$ cat src/rtl/rv_multicycle_ctrl.sv
// Multi-cycle FETCH/DECODE/EXECUTE/MEM/WB sequencer for the RV32I core.
// Owns the PC and instruction latch, handshakes with variable-latency
// instruction/data memories, gates writeback and traps on faults.
module rv_multicycle_ctrl #(
  parameter int unsigned     XLEN     = 32,
  parameter logic [XLEN-1:0] RESET_PC = '0,
  // Wait cycles allowed per memory request; meaningful range is 1..255
  parameter int unsigned     TIMEOUT  = 15,
  parameter int unsigned     CNT_W    = 32
) (
  input  logic             clk_i,
  input  logic             rst_n_i,
  output logic             imem_req_o,
  output logic [XLEN-1:0]  imem_addr_o,
  input  logic [31:0]      imem_rdata_i,
  input  logic             imem_valid_i,
  input  logic             imem_err_i,
  output logic [31:0]      instr_o,
  input  logic [6:0]       opcode_i,
  output logic             ex_en_o,
  input  logic             cnd_i,
  input  logic [XLEN-1:0]  next_pc_i,
  output logic             dmem_req_o,
  output logic             dmem_we_o,
  input  logic             dmem_valid_i,
  input  logic             dmem_err_i,
  output logic             rf_we_o,
  output logic [XLEN-1:0]  pc_o,
  output logic [2:0]       state_o,
  output logic             halted_o,
  output logic [1:0]       trap_cause_o,
  output logic [CNT_W-1:0] retire_cnt_o
);

  typedef enum logic [2:0] {
    StFetch   = 3'd0,
    StDecode  = 3'd1,
    StExecute = 3'd2,
    StMem     = 3'd3,
    StWb      = 3'd4,
    StHalt    = 3'd5,
    StTrap    = 3'd6
  } state_e;

  localparam logic [6:0] OpLui    = 7'b0110111;
  localparam logic [6:0] OpAuipc  = 7'b0010111;
  localparam logic [6:0] OpJal    = 7'b1101111;
  localparam logic [6:0] OpJalr   = 7'b1100111;
  localparam logic [6:0] OpBranch = 7'b1100011;
  localparam logic [6:0] OpLoad   = 7'b0000011;
  localparam logic [6:0] OpStore  = 7'b0100011;
  localparam logic [6:0] OpImm    = 7'b0010011;
  localparam logic [6:0] OpReg    = 7'b0110011;
  localparam logic [6:0] OpSystem = 7'b1110011;

  localparam logic [1:0] CauseNone    = 2'd0;
  localparam logic [1:0] CauseImem    = 2'd1;
  localparam logic [1:0] CauseDmem    = 2'd2;
  localparam logic [1:0] CauseIllegal = 2'd3;

  localparam logic [7:0] TimeoutCnt = 8'(TIMEOUT);

  state_e           state_q;
  logic [XLEN-1:0]  pc_q;
  logic [31:0]      instr_q;
  logic [7:0]       wait_q;
  logic [CNT_W-1:0] retire_q;
  logic [1:0]       cause_q;
  logic             imem_req_q;
  logic             dmem_req_q;
  logic             dmem_we_q;
  logic             ex_en_q;
  logic             rf_we_q;
  logic             halted_q;

  logic             op_legal;
  logic             op_mem;
  logic             op_store;
  logic             op_system;
  logic             op_wr_rd;
  logic [7:0]       wait_inc;
  logic             timed_out;

  // The branch condition is already folded into next_pc_i by the PC-select logic.
  logic unused_cnd;
  assign unused_cnd = cnd_i;

  // Opcode classification for the latched instruction.
  always_comb begin
    op_legal  = 1'b1;
    op_mem    = 1'b0;
    op_store  = 1'b0;
    op_system = 1'b0;
    op_wr_rd  = 1'b0;
    case (opcode_i)
      OpLui, OpAuipc, OpJal, OpJalr, OpImm, OpReg: op_wr_rd = 1'b1;
      OpLoad: begin
        op_mem   = 1'b1;
        op_wr_rd = 1'b1;
      end
      OpStore: begin
        op_mem   = 1'b1;
        op_store = 1'b1;
      end
      OpBranch: op_wr_rd = 1'b0;
      OpSystem: op_system = 1'b1;
      default:  op_legal = 1'b0;
    endcase
  end

  // Wait-counter step and timeout detection for the outstanding request.
  always_comb begin
    wait_inc  = wait_q + 8'd1;
    timed_out = (wait_inc == TimeoutCnt);
  end

  // Sequencer: state, PC, instruction latch, counters and registered outputs.
  always_ff @(posedge clk_i or negedge rst_n_i) begin
    if (!rst_n_i) begin
      state_q    <= StFetch;
      pc_q       <= RESET_PC;
      instr_q    <= '0;
      wait_q     <= '0;
      retire_q   <= '0;
      cause_q    <= CauseNone;
      imem_req_q <= 1'b0;
      dmem_req_q <= 1'b0;
      dmem_we_q  <= 1'b0;
      ex_en_q    <= 1'b0;
      rf_we_q    <= 1'b0;
      halted_q   <= 1'b0;
    end else begin
      ex_en_q <= 1'b0;
      rf_we_q <= 1'b0;
      case (state_q)
        StFetch: begin
          if (!imem_req_q) begin
            // Only reachable straight out of reset: raise the first request.
            imem_req_q <= 1'b1;
            wait_q     <= '0;
          end else if (imem_err_i || (!imem_valid_i && timed_out)) begin
            imem_req_q <= 1'b0;
            halted_q   <= 1'b1;
            cause_q    <= CauseImem;
            state_q    <= StTrap;
          end else if (imem_valid_i) begin
            imem_req_q <= 1'b0;
            instr_q    <= imem_rdata_i;
            state_q    <= StDecode;
          end else begin
            wait_q <= wait_inc;
          end
        end
        StDecode: begin
          if (!op_legal || (instr_q[1:0] != 2'b11)) begin
            halted_q <= 1'b1;
            cause_q  <= CauseIllegal;
            state_q  <= StTrap;
          end else if (op_system) begin
            halted_q <= 1'b1;
            state_q  <= StHalt;
          end else begin
            ex_en_q <= 1'b1;
            state_q <= StExecute;
          end
        end
        StExecute: begin
          if (op_mem) begin
            dmem_req_q <= 1'b1;
            dmem_we_q  <= op_store;
            wait_q     <= '0;
            state_q    <= StMem;
          end else begin
            rf_we_q <= op_wr_rd;
            state_q <= StWb;
          end
        end
        StMem: begin
          if (dmem_err_i || (!dmem_valid_i && timed_out)) begin
            dmem_req_q <= 1'b0;
            dmem_we_q  <= 1'b0;
            halted_q   <= 1'b1;
            cause_q    <= CauseDmem;
            state_q    <= StTrap;
          end else if (dmem_valid_i) begin
            dmem_req_q <= 1'b0;
            dmem_we_q  <= 1'b0;
            rf_we_q    <= op_wr_rd;
            state_q    <= StWb;
          end else begin
            wait_q <= wait_inc;
          end
        end
        StWb: begin
          if (next_pc_i[1:0] != 2'b00) begin
            // Misaligned target: keep the PC of the offending instruction.
            halted_q <= 1'b1;
            cause_q  <= CauseIllegal;
            state_q  <= StTrap;
          end else begin
            pc_q       <= next_pc_i;
            retire_q   <= retire_q + CNT_W'(1);
            imem_req_q <= 1'b1;
            wait_q     <= '0;
            state_q    <= StFetch;
          end
        end
        StHalt, StTrap: begin
          state_q <= state_q;
        end
        default: begin
          imem_req_q <= 1'b0;
          dmem_req_q <= 1'b0;
          dmem_we_q  <= 1'b0;
          halted_q   <= 1'b1;
          cause_q    <= CauseIllegal;
          state_q    <= StTrap;
        end
      endcase
    end
  end

  assign imem_req_o   = imem_req_q;
  assign imem_addr_o  = pc_q;
  assign instr_o      = instr_q;
  assign ex_en_o      = ex_en_q;
  assign dmem_req_o   = dmem_req_q;
  assign dmem_we_o    = dmem_we_q;
  assign rf_we_o      = rf_we_q;
  assign pc_o         = pc_q;
  assign state_o      = state_q;
  assign halted_o     = halted_q;
  assign trap_cause_o = cause_q;
  assign retire_cnt_o = retire_q;

endmodule

$ cat config.mk
export PLATFORM = ihp-sg13g2
export DESIGN_NAME = rv_multicycle_ctrl
export DESIGN_NICKNAME = d
export VERILOG_FILES = /design/src/rtl/rv_multicycle_ctrl.sv
export SDC_FILE = /design/constraint.sdc
export NUM_CORES = 1
export LEC_CHECK = 0
export ABC_AREA = 1
export BUFFER_PORTS_ARGS = -buffer_cell sg13g2_buf_2
export CORE_MARGIN = 30
export CORE_UTILIZATION = 38
export DETAILED_ROUTE_END_ITERATION = 7
export GPL_TIMING_DRIVEN = 0
export SLEW_MARGIN = 20
export SYNTH_ARGS = -nofsm -noshare
export SYNTH_HDL_FRONTEND = slang
export SYNTH_SLANG_ARGS = --single-unit
$ cat constraint.sdc
create_clock -name clk_i -period 2.44 [get_ports clk_i]
set_input_delay 0.244 -clock clk_i [delete_from_list [all_inputs] [get_ports clk_i]]
set_output_delay 0.244 -clock clk_i [all_outputs]
set_load 0.02 [all_outputs]
==> results of run 1 <==
routing by layer:
metal   track usage [%]  routed length (um)
Metal2             15.6               12400
Metal3             11.7               11400
Metal4                0                 212
Metal5                0                   0
timing repair:
action,CTS,global route
endpoints found under the setup margin,0,3
setup buffers,0,2
hold endpoints to repair,0,0
cells by family after synthesis:
family | synth area share (%)
compound gates | 4.20
simple gates | 12.7
flops | 60.9
buf+inv | 6.41
mux | 12.4
xor+xnor | 3.45
worst paths after layout:
kind	from	cells past startpoint	slack, ns	end
max	state_o[0]	15	0.28	retire_cnt_o[29]
min	next_pc_i[30]	2	0.06	imem_addr_o[30]
max reg2reg	state_o[0]	15	0.28	retire_cnt_o[29]
min reg2reg	halted_o	1	0.28	halted_o
max in group asynchronous	rst_n_i	4	1.56	imem_addr_o[2]
min in group asynchronous	rst_n_i	2	0.22	trap_cause_o[0]
final cells by class:
class	instances	area [um2]	area share, %
buffer	41	321	2.47
clock buffer	49	1500	11.6
clock inverter	13	70.8	0.545
inverter	50	272	2.10
multi-input combinational	262	3020	23.3
sequential	115	5630	43.4
timing repair buffer	243	2160	16.6
critical path, delay by kind of cell, from the launching register on:
family	cells	cell delay, ns
and+or+nand+nor	11	1.46
AOI/OAI and AO/OA	1	0.04
DFF	1	0.22
buffers and inverters	3	0.32
power groups by stage:
| stage | sequential [uW] | clock [uW] | combinational [uW] |
|---|---|---|---|
| after floorplan | 3970 | 0 | 921 |
| final | 3680 | 2710 | 2170 |
| after global placement | 3690 | 0 | 2170 |
| after global routing | 3740 | 2850 | 2350 |
| after CTS | 3690 | 2740 | 2210 |
| after detailed placement | 3700 | 0 | 2210 |
per-stage QoR:
stage                     std cells  setup slack, ns  util, %  instance area (um2)  total power (uW)
after floorplan                 468            0.478        -                 9250              4890
after global placement          683            0.183     46.5                11200              5860
after CTS                       771            0.200     53.8                13000              8640
after detailed placement        709            0.150     47.3                11400              5910
final                           773            0.279     53.9                13000              8570
after global routing            773           0.0488     53.9                13000              8950
state kept, by name, summed over array words and instances (netlist names), 2 cells and up:
signal,count
retire_cnt_o,32
trap_cause_o,2
state_o,3
instr_o,32
wait_q,8
imem_addr_o,32
cells in the final DEF, fill, tap and decap left out, types with 2 or more instances in the layout:
cell        n
buf_2     215
dfrbpq_1  115
buf_1      66
inv_1      63
mux2_1     63
buf_8      34
nand2_1    33
nor2_1     33
a21oi_1    19
nand3_1    16
o21ai_1    16
buf_16     16
nor3_1     15
xnor2_1    14
nor2b_1    13
xor2_1      8
nand4_1     6
nand2b_1    4
a22oi_1     4
nor4_1      4
nor3_2      3
and3_1      2
nand2_2     2
buf_4       2
==> run summary, run 1 <==
Fillers: 1,295
Cell Pwr Density: 660 nW/um2
Avg Cell Area, Syn: 19.8 um2
Failing checks: max-fanout violations
Comb pwr share: 25.4%
Type of the worst min-delay path: in2reg
Clk sinks: 115
Hpwl dp: 19,600 um
Cell Rows: 41
Cell with the largest stage delay on the worst path: nand4_1
Cells after synthesis: 468
Worst Setup Start Kind: flip-flop
RD Place Congestion: 0.617
Antenna diodes: 0
# IOs: 217
Max IR drop VDD: 11.3 mV
Antenna viol nets, final: 0
Sw power: 2240 uW
Cts hold-fix bufs: 0
GRT Resource Usage Total: 6.74%
Max Cap Violations: 0
DR pass1 iterations: 4
Number of CTS-inserted buffers: 49
Max-fanout violation count: 1
Critical path required time: 2.68 ns
TNS Setup: 0 ns
Port bufs: 215
First-pass GRT wire length: 35,000 um
Leak: 0.802 uW
Most numerous cell in the Yosys netlist: dfrbpq_1
Nets: 840
CP max FO: 6
Total grt overflow: 0
Register area share after synthesis: 60.9%
Die Ht: 216 um
Final wirelength: 24,000 um
Final slew viol count: 0
RSZ-0062 raised after global routing: no
Syn nets: 546
Routed len/inst: 31.0 um
Final setup fails: 0
Cell mode on critical path: nor3_2
Clock tree from TritonCTS: built
Initial Utilization: 38.4%
Yosys top cell by area: dfrbpq_1
Die area: 46,700 um2
Worst-Skew Late Latency: 0.37 ns
Area growth, synth to finish: 40.4%
Reg power frac: 43.0%
Routed vias: 4,204
Tmin final: 2.16 ns
# Taps: 0
Hold slack: 0.0629 ns
Iteration-0 DRC Markers: 142
Synthesis warning total: 1
Slew @ Worst Pin: 0.336 ns
Commonest cells in the netlist: dfrbpq_1, mux2_1, inv_1
Post-synth top flop: dfrbpq_1
Die Span X: 216 um
CTS root buf: buf_8
DRC Markers: 0
Netlist cell types: 29
Final Hold Violating Endpoints: 0
Largest stage delay on the critical path: 0.25 ns
Total core area: 24,100 um2
Result of the run: complete, but fails checks
Clock buffer depth: 3
Share of cells above drive strength 1: 35.4%
Largest net degree at the start of global routing: 17
Relative slew margins: 86.6%
Post-DR vias/cell: 5.44
Internal power: 6330 uW
Number of global-route vias before repair: 4,571
Category of the most critical setup path: reg2reg
CP cell instances: nor2_2, nand2_2, nor2b_2, buf_8, nand3_1, buf_4, nor3_2, nand4_1, nor3_2, nand4_1, buf_4, nor3_2, nand2_2, nor2_1, a21oi_1
Clk slew on worst S/H paths: 0.02 ns
Clock Skews: 0.0161 ns
Nature of the critical path endpoint: flip-flop
Largest cells by area after synthesis: dfrbpq_1, mux2_1, buf_1
Fmax: 463 MHz
#FFs+latches synth: 115
Crit path DAT: 2.40 ns
Clock share of power: 31.7%
Period utilization: 88.6%
Area share of the largest cell type after synthesis: 60.9%
Depth of the CTS H-tree: 5
Initial antenna violation count: 0
Cell area after synthesis: 9250 um2
Sw frac: 26.1%
Post-cts resize count: 0
No activity file was read; power rests on OpenSTA's default activity.
==> run 2: changes to the inputs <==
--- a/config.mk
+++ b/config.mk
@@ -7,10 +7,14 @@
 export LEC_CHECK = 0
 export ABC_AREA = 1
 export BUFFER_PORTS_ARGS = -buffer_cell sg13g2_buf_2
+export CELL_PAD_IN_SITES_DETAIL_PLACEMENT = 0
+export CELL_PAD_IN_SITES_GLOBAL_PLACEMENT = 1
 export CORE_MARGIN = 30
 export CORE_UTILIZATION = 38
 export DETAILED_ROUTE_END_ITERATION = 7
 export GPL_TIMING_DRIVEN = 0
+export PLACE_DENSITY_LB_ADDON = 0.1
+export RECOVER_POWER = 25
 export SLEW_MARGIN = 20
 export SYNTH_ARGS = -nofsm -noshare
 export SYNTH_HDL_FRONTEND = slang
==> run 2 against run 1 <==
Effect of this change: critical path depth unchanged; combinational power about the same; worst setup slack got worse by 0.065 ns; via count decreased by 0.64%; sequential share of layout area decreased by 0.079 points; the flow still finishes with violations (max-fanout violations); die area unchanged; sequential power about the same; clock-buffer cell count unchanged; largest cell class unchanged; power decreased by 0.31%; first-iteration DRC count increased by 30%; flip-flop and latch count unchanged; final cell count increased by 0.52%.
==> run summary, run 2 (synthesized netlist as in run 1, its figures left out) <==
Result of the run: complete, but fails checks
Failing checks: max-fanout violations
Cell with the largest stage delay on the worst path: dfrbpq_1
GRT Resource Usage Total: 6.63%
Nature of the critical path endpoint: flip-flop
Antenna viol nets, final: 0
Placed Instances: 709
Total grt overflow: 0
Type of the worst min-delay path: in2reg
Cell Pwr Density: 656 nW/um2
Antenna diodes: 0
Category of the most critical setup path: reg2reg
DRC Markers: 0
GR Layer Usage Metal3: 11.2%
Grt Metal4 use: 0%
Worst Setup Start Kind: flip-flop
Tmin final: 2.23 ns
Post-route setup slack: 0.214 ns
Largest stage delay on the critical path: 0.22 ns
Initial Utilization: 38.4%
Cell Rows: 41
Fmax: 449 MHz
Period utilization: 91.2%
Final wirelength: 23,600 um
Max Cap Violations: 0
Post-Place Worst Slack: -0.181 ns
Cts hold-fix bufs: 0
Max-fanout violation count: 1
# Taps: 0
DP Area: 11,400 um2
Nets: 844
Most common cell after layout, fill and taps aside: buf_2
WL Metal2: 12,600 um
DR pass1 iterations: 4
RD Place Congestion: 0.599
CP cell instances: nor2_2, nand2_2, nor2b_2, buf_8, buf_2, nand3_1, buf_4, nor3_2, nand4_1, nor3_2, nand4_1, buf_2, nor3_2, buf_1, xor2_1
CTS root buf: buf_8
Number of CTS-inserted buffers: 49
Critical path required time: 2.68 ns
Metal3 wire len: 10,900 um
Depth of the CTS H-tree: 5
DR WL Metal4: 131 um
Largest net degree at the start of global routing: 17
Clock buffer depth: 3
Hpwl dp: 19,400 um
Die Ht: 216 um
Iteration-0 DRC Markers: 184
# IOs: 217
Leak: 0.790 uW
Relative slew margins: 86.1%
Area growth, synth to finish: 40.6%
Buf/Inv on CP: 5
Post-route cell area: 13,000 um2
Routed len/inst: 30.4 um
Final Hold Violating Endpoints: 0
Number of global-route vias before repair: 4,456
Final slew viol count: 0
Worst-Skew Late Latency: 0.37 ns
Cell mode on critical path: nor3_2
Port bufs: 215
Routed vias: 4,177
Initial antenna violation count: 0
Clock Skews: 0.0101 ns
Crit path DAT: 2.47 ns
Delay-heaviest family, CP: simple AND/OR/NAND/NOR gates
Share of cells above drive strength 1: 35.3%
Total core area: 24,100 um2
Final setup fails: 0
Hold slack: 0.0631 ns
CP max FO: 8
Utilization after layout: 54.0%
GR Metal2 Demand/Resource: 15.8%
First-pass GRT wire length: 34,000 um
Clk slew on worst S/H paths: 0.02 ns
Max IR drop VDD: 10.6 mV
Slew @ Worst Pin: 0.350 ns
Top Usage Layer GRT: Metal2
Post-DR vias/cell: 5.38
Die area: 46,700 um2
Most frequent cells in the layout: buf_2, dfrbpq_1, buf_1, inv_1, mux2_1
Clk sinks: 115
Clock tree from TritonCTS: built
Final std cells w/o fill: 777
Die Span X: 216 um
## run 2: path summary, 6_finish.rpt
check / from / end / slack (ns) / cells past startpoint
max in group asynchronous: rst_n_i / retire_cnt_o[30] / 1.53 / 4
setup reg to reg: state_o[0] / retire_cnt_o[25] / 0.21 / 15
setup / recovery: state_o[0] / retire_cnt_o[25] / 0.21 / 15
min in group asynchronous: rst_n_i / imem_addr_o[9] / 0.32 / 2
hold reg to reg: retire_cnt_o[31] / retire_cnt_o[31] / 0.28 / 1
hold / removal: imem_rdata_i[14] / instr_o[14] / 0.06 / 2
## run 2: stage by stage
step | power [uW] | TNS (ns)
final | 8540 | 0
after global routing | 8930 | -0.00366
after CTS | 8630 | 0
after detailed placement | 5900 | -0.699
after global placement | 5870 | 0
after floorplan | 4890 | 0
## run 2: routing by layer
| layer | vias to the layer above | part of all wire, % |
|---|---|---|
| Metal2 | 1907 | 53 |
| Metal4 | 0 | 0.55 |
| Metal5 | - | 0 |
| Metal3 | 32 | 46 |
| Metal1 | 2238 | - |
## run 2: repair_timing
action	CTS	global route
pin swaps	2	1
setup buffers	3	3
setup endpoints to repair	5	5
endpoints found under the hold margin	0	0
cloned	0	0
resized for setup	0	1
## run 2: layout make-up
type	count	area [um2]
buffer	41	321
clock buffer	49	1500
clock inverter	13	70.8
fill	1351	11100
inverter	50	272
multi-input combinational	262	3020
sequential	115	5630
timing repair buffer	247	2180
## run 2: power breakdown
part	total (uW)	switching [uW]	internal [uW]
clock network	2710	750	1950
registers	3670	260	3410
logic	2160	1200	958
total	8540	2210	6330
==> run 3: changes to the inputs <==
--- a/config.mk
+++ b/config.mk
@@ -5,7 +5,6 @@
 export SDC_FILE = /design/constraint.sdc
 export NUM_CORES = 1
 export LEC_CHECK = 0
-export ABC_AREA = 1
 export BUFFER_PORTS_ARGS = -buffer_cell sg13g2_buf_2
 export CELL_PAD_IN_SITES_DETAIL_PLACEMENT = 0
 export CELL_PAD_IN_SITES_GLOBAL_PLACEMENT = 1
@@ -15,7 +14,7 @@
 export GPL_TIMING_DRIVEN = 0
 export PLACE_DENSITY_LB_ADDON = 0.1
 export RECOVER_POWER = 25
-export SLEW_MARGIN = 20
+export SLEW_MARGIN = 15
 export SYNTH_ARGS = -nofsm -noshare
 export SYNTH_HDL_FRONTEND = slang
 export SYNTH_SLANG_ARGS = --single-unit
==> run 3 against run 2 <==
Effect of this change: the run still ends with max-fanout violations unresolved; largest power group unchanged; worst setup slack better by 0.42 ns; design area grew 8.6%; synthesized area rose by 7.6%; critical endpoint is now imem_addr_o[21].
==> run summary, run 3 <==
Sw frac: 18.0%
Routed vias: 4,878
DRC Markers: 0
Tmin final: 1.81 ns
Largest stage delay on the critical path: 0.24 ns
WL Metal2: 12,900 um
Critical path required time: 2.68 ns
Most numerous cell in the Yosys netlist: dfrbpq_1
Syn nets: 576
Number of CTS-inserted buffers: 49
Post-Place Worst Slack: 0.660 ns
Comb pwr share: 8.2%
Fmax: 553 MHz
Avg Cell Area, Syn: 20.0 um2
Total grt overflow: 0
Cell Rows: 42
Area growth, synth to finish: 42.0%
Worst-Skew Late Latency: 0.38 ns
Reg power frac: 46.3%
Clock tree from TritonCTS: built
Final wirelength: 27,400 um
Placed Instances: 751
Port bufs: 215
Cell area after synthesis: 9950 um2
Post-cts resize count: 0
Largest net degree at the start of global routing: 17
Period utilization: 74.1%
Post-synth top flop: dfrbpq_1
Hpwl dp: 22,000 um
Clock Skews: 0.0285 ns
Hold wc startpoint: imem_rdata_i[6]
CP max FO: 8
RSZ-0062 raised after global routing: no
Launching point of the worst reg2reg path: state_o[2]
Highest Signal Layer: Metal5
Area share of the largest cell type after synthesis: 56.6%
Leak: 0.834 uW
Yosys top cell by area: dfrbpq_1
# Taps: 0
Hold slack: 0.0690 ns
Crit path DAT: 2.05 ns
Initial Utilization: 38.9%
Type of the worst min-delay path: in2reg
CP cell instances: buf_1, buf_1, buf_1, nor2b_1, nand3_1, buf_1, buf_2, buf_1, mux2_1
Metal3 wire len: 14,100 um
Clock share of power: 45.5%
TNS Setup: 0 ns
Hold Path End: instr_o[6]
DR pass1 iterations: 5
Depth of the CTS H-tree: 5
Routed len/inst: 32.8 um
Share of cells above drive strength 1: 34.4%
Slew @ Worst Pin: 0.343 ns
Final slew viol count: 0
Final std cells w/o fill: 836
Most common cell after layout, fill and taps aside: buf_2
Worst Setup Start Kind: flip-flop
CTS root buf: buf_8
Cell Pwr Density: 423 nW/um2
Total core area: 25,600 um2
Commonest cells in the netlist: dfrbpq_1, mux2_1, buf_1
#FFs+latches synth: 115
Cell with the largest stage delay on the worst path: nor2b_1
Clk slew on worst S/H paths: 0.02 ns
Synthesis warning total: 1
Die Span X: 222 um
Nature of the critical path endpoint: flip-flop
Sw power: 1080 uW
Max-fanout violation count: 1
Relative slew margins: 86.3%
Antenna viol nets, final: 0
Die area: 49,200 um2
Hold path cells: 2
Number of global-route vias before repair: 5,069
Total power: 5980 uW
Final Hold Violating Endpoints: 0
Post-route setup slack: 0.632 ns
DR WL Metal4: 410 um
Final setup fails: 0
First-pass GRT wire length: 38,700 um
Clk sinks: 115
Register area share after synthesis: 56.6%
Iteration-0 DRC Markers: 192
Reg2reg setup slack: 0.63 ns
Cells after synthesis: 498
Clock buffer depth: 3
Failing checks: max-fanout violations
Post-DR vias/cell: 5.83
Reg-to-reg critical path endpoint: imem_addr_o[21]
Initial antenna violation count: 0
Max IR drop VDD: 5.53 mV
Die Ht: 222 um
Netlist cell types: 29
RD Place Congestion: 0.624
Nets: 903
Max Cap Violations: 0
Cell mode on critical path: buf_1
Result of the run: complete, but fails checks
Worst reg2reg path depth: 9
GRT Resource Usage Total: 7.18%
Largest cells by area after synthesis: dfrbpq_1, mux2_1, xnor2_1
Category of the most critical setup path: reg2reg
Antenna diodes: 0
# IOs: 217
Most frequent cells in the layout: buf_2, dfrbpq_1, buf_1, mux2_1, buf_8
Internal power: 4900 uW
## run 3: cell types whose count changed after synthesis, moves of 7 or more
| cell | delta |
|---|---|
| inv_1 | -30 |
| nand4_1 | +22 |
| and2_1 | +14 |
| buf_2 | +14 |
| xnor2_1 | +14 |
| a21oi_1 | -13 |
| nor3_1 | -13 |
| and4_1 | +12 |
| nor2_1 | -11 |
| o21ai_1 | +8 |
| nand2_1 | -7 |
## run 3: power groups by stage
| stage | clock, uW | combinational [uW] | sequential [uW] |
|---|---|---|---|
| global placement | 0 | 457 | 2790 |
| global route | 2880 | 527 | 2780 |
| floorplan | 0 | 183 | 2820 |
| finish | 2720 | 492 | 2770 |
| detailed placement | 0 | 472 | 2790 |
| CTS | 2750 | 474 | 2770 |
## run 3: layout make-up
| cell class | count | area, um2 |
|---|---|---|
| Clock inverter | 13 | 70.8 |
| Clock buffer | 49 | 1500 |
| Sequential cell | 115 | 5630 |
| Multi-Input combinational cell | 302 | 3670 |
| Inverter | 20 | 109 |
| Fill cell | 1372 | 11500 |
| Buffer | 61 | 535 |
| Timing Repair Buffer | 276 | 2600 |
## run 3: repair_timing
| item | CTS | global route |
|---|---|---|
| setup buffers | 0 | 0 |
| endpoints found under the hold margin | 0 | 22 |
| hold buffers | 0 | 23 |
## run 3: worst max-delay path by stage
stage	start	endpoint	slack [ns]	cells after the start
2_1_floorplan	state_o[1]	retire_cnt_o[25]	1.06	8
3_3_place_gp	rst_n_i	imem_addr_o[6]	0.50	1
3_5_place_dp	state_o[2]	imem_addr_o[29]	0.66	9
4_1_cts	state_o[2]	imem_addr_o[18]	0.64	9
5_1_grt	state_o[2]	imem_addr_o[30]	0.32	9
6_report	state_o[2]	imem_addr_o[21]	0.63	9
## run 3: stage by stage
stage,util [%],cell area (um2)
3_3_place_gp,46.5,11900
5_1_grt,55.2,14100
6_report,55.2,14100
2_1_floorplan,-,9950
4_1_cts,53.7,13800
3_5_place_dp,47.6,12200
## run 3: critical path, delay by kind of cell (launching register included)
kind | cells | cell delay [ns]
buffers and inverters | 6 | 0.90
flip-flops | 1 | 0.18
multiplexers | 1 | 0.19
AND/OR/NAND/NOR | 2 | 0.39
## run 3: layer usage
metal	GRT usage, %	up-vias
Metal5	0	-
Metal4	0	2
Metal3	13.3	102
Metal2	15.6	2299
Metal1	-	2475
## run 3: cells by family after synthesis
| group | after synthesis | share of synthesized area, % |
|---|---|---|
| AND/OR/NAND/NOR | 159 | 15.5 |
| multiplexers | 66 | 12.0 |
| buffers and inverters | 81 | 6.49 |
| AO/OA/AOI/OAI | 45 | 4.70 |
| flip-flops | 115 | 56.6 |
| XOR/XNOR | 32 | 4.67 |
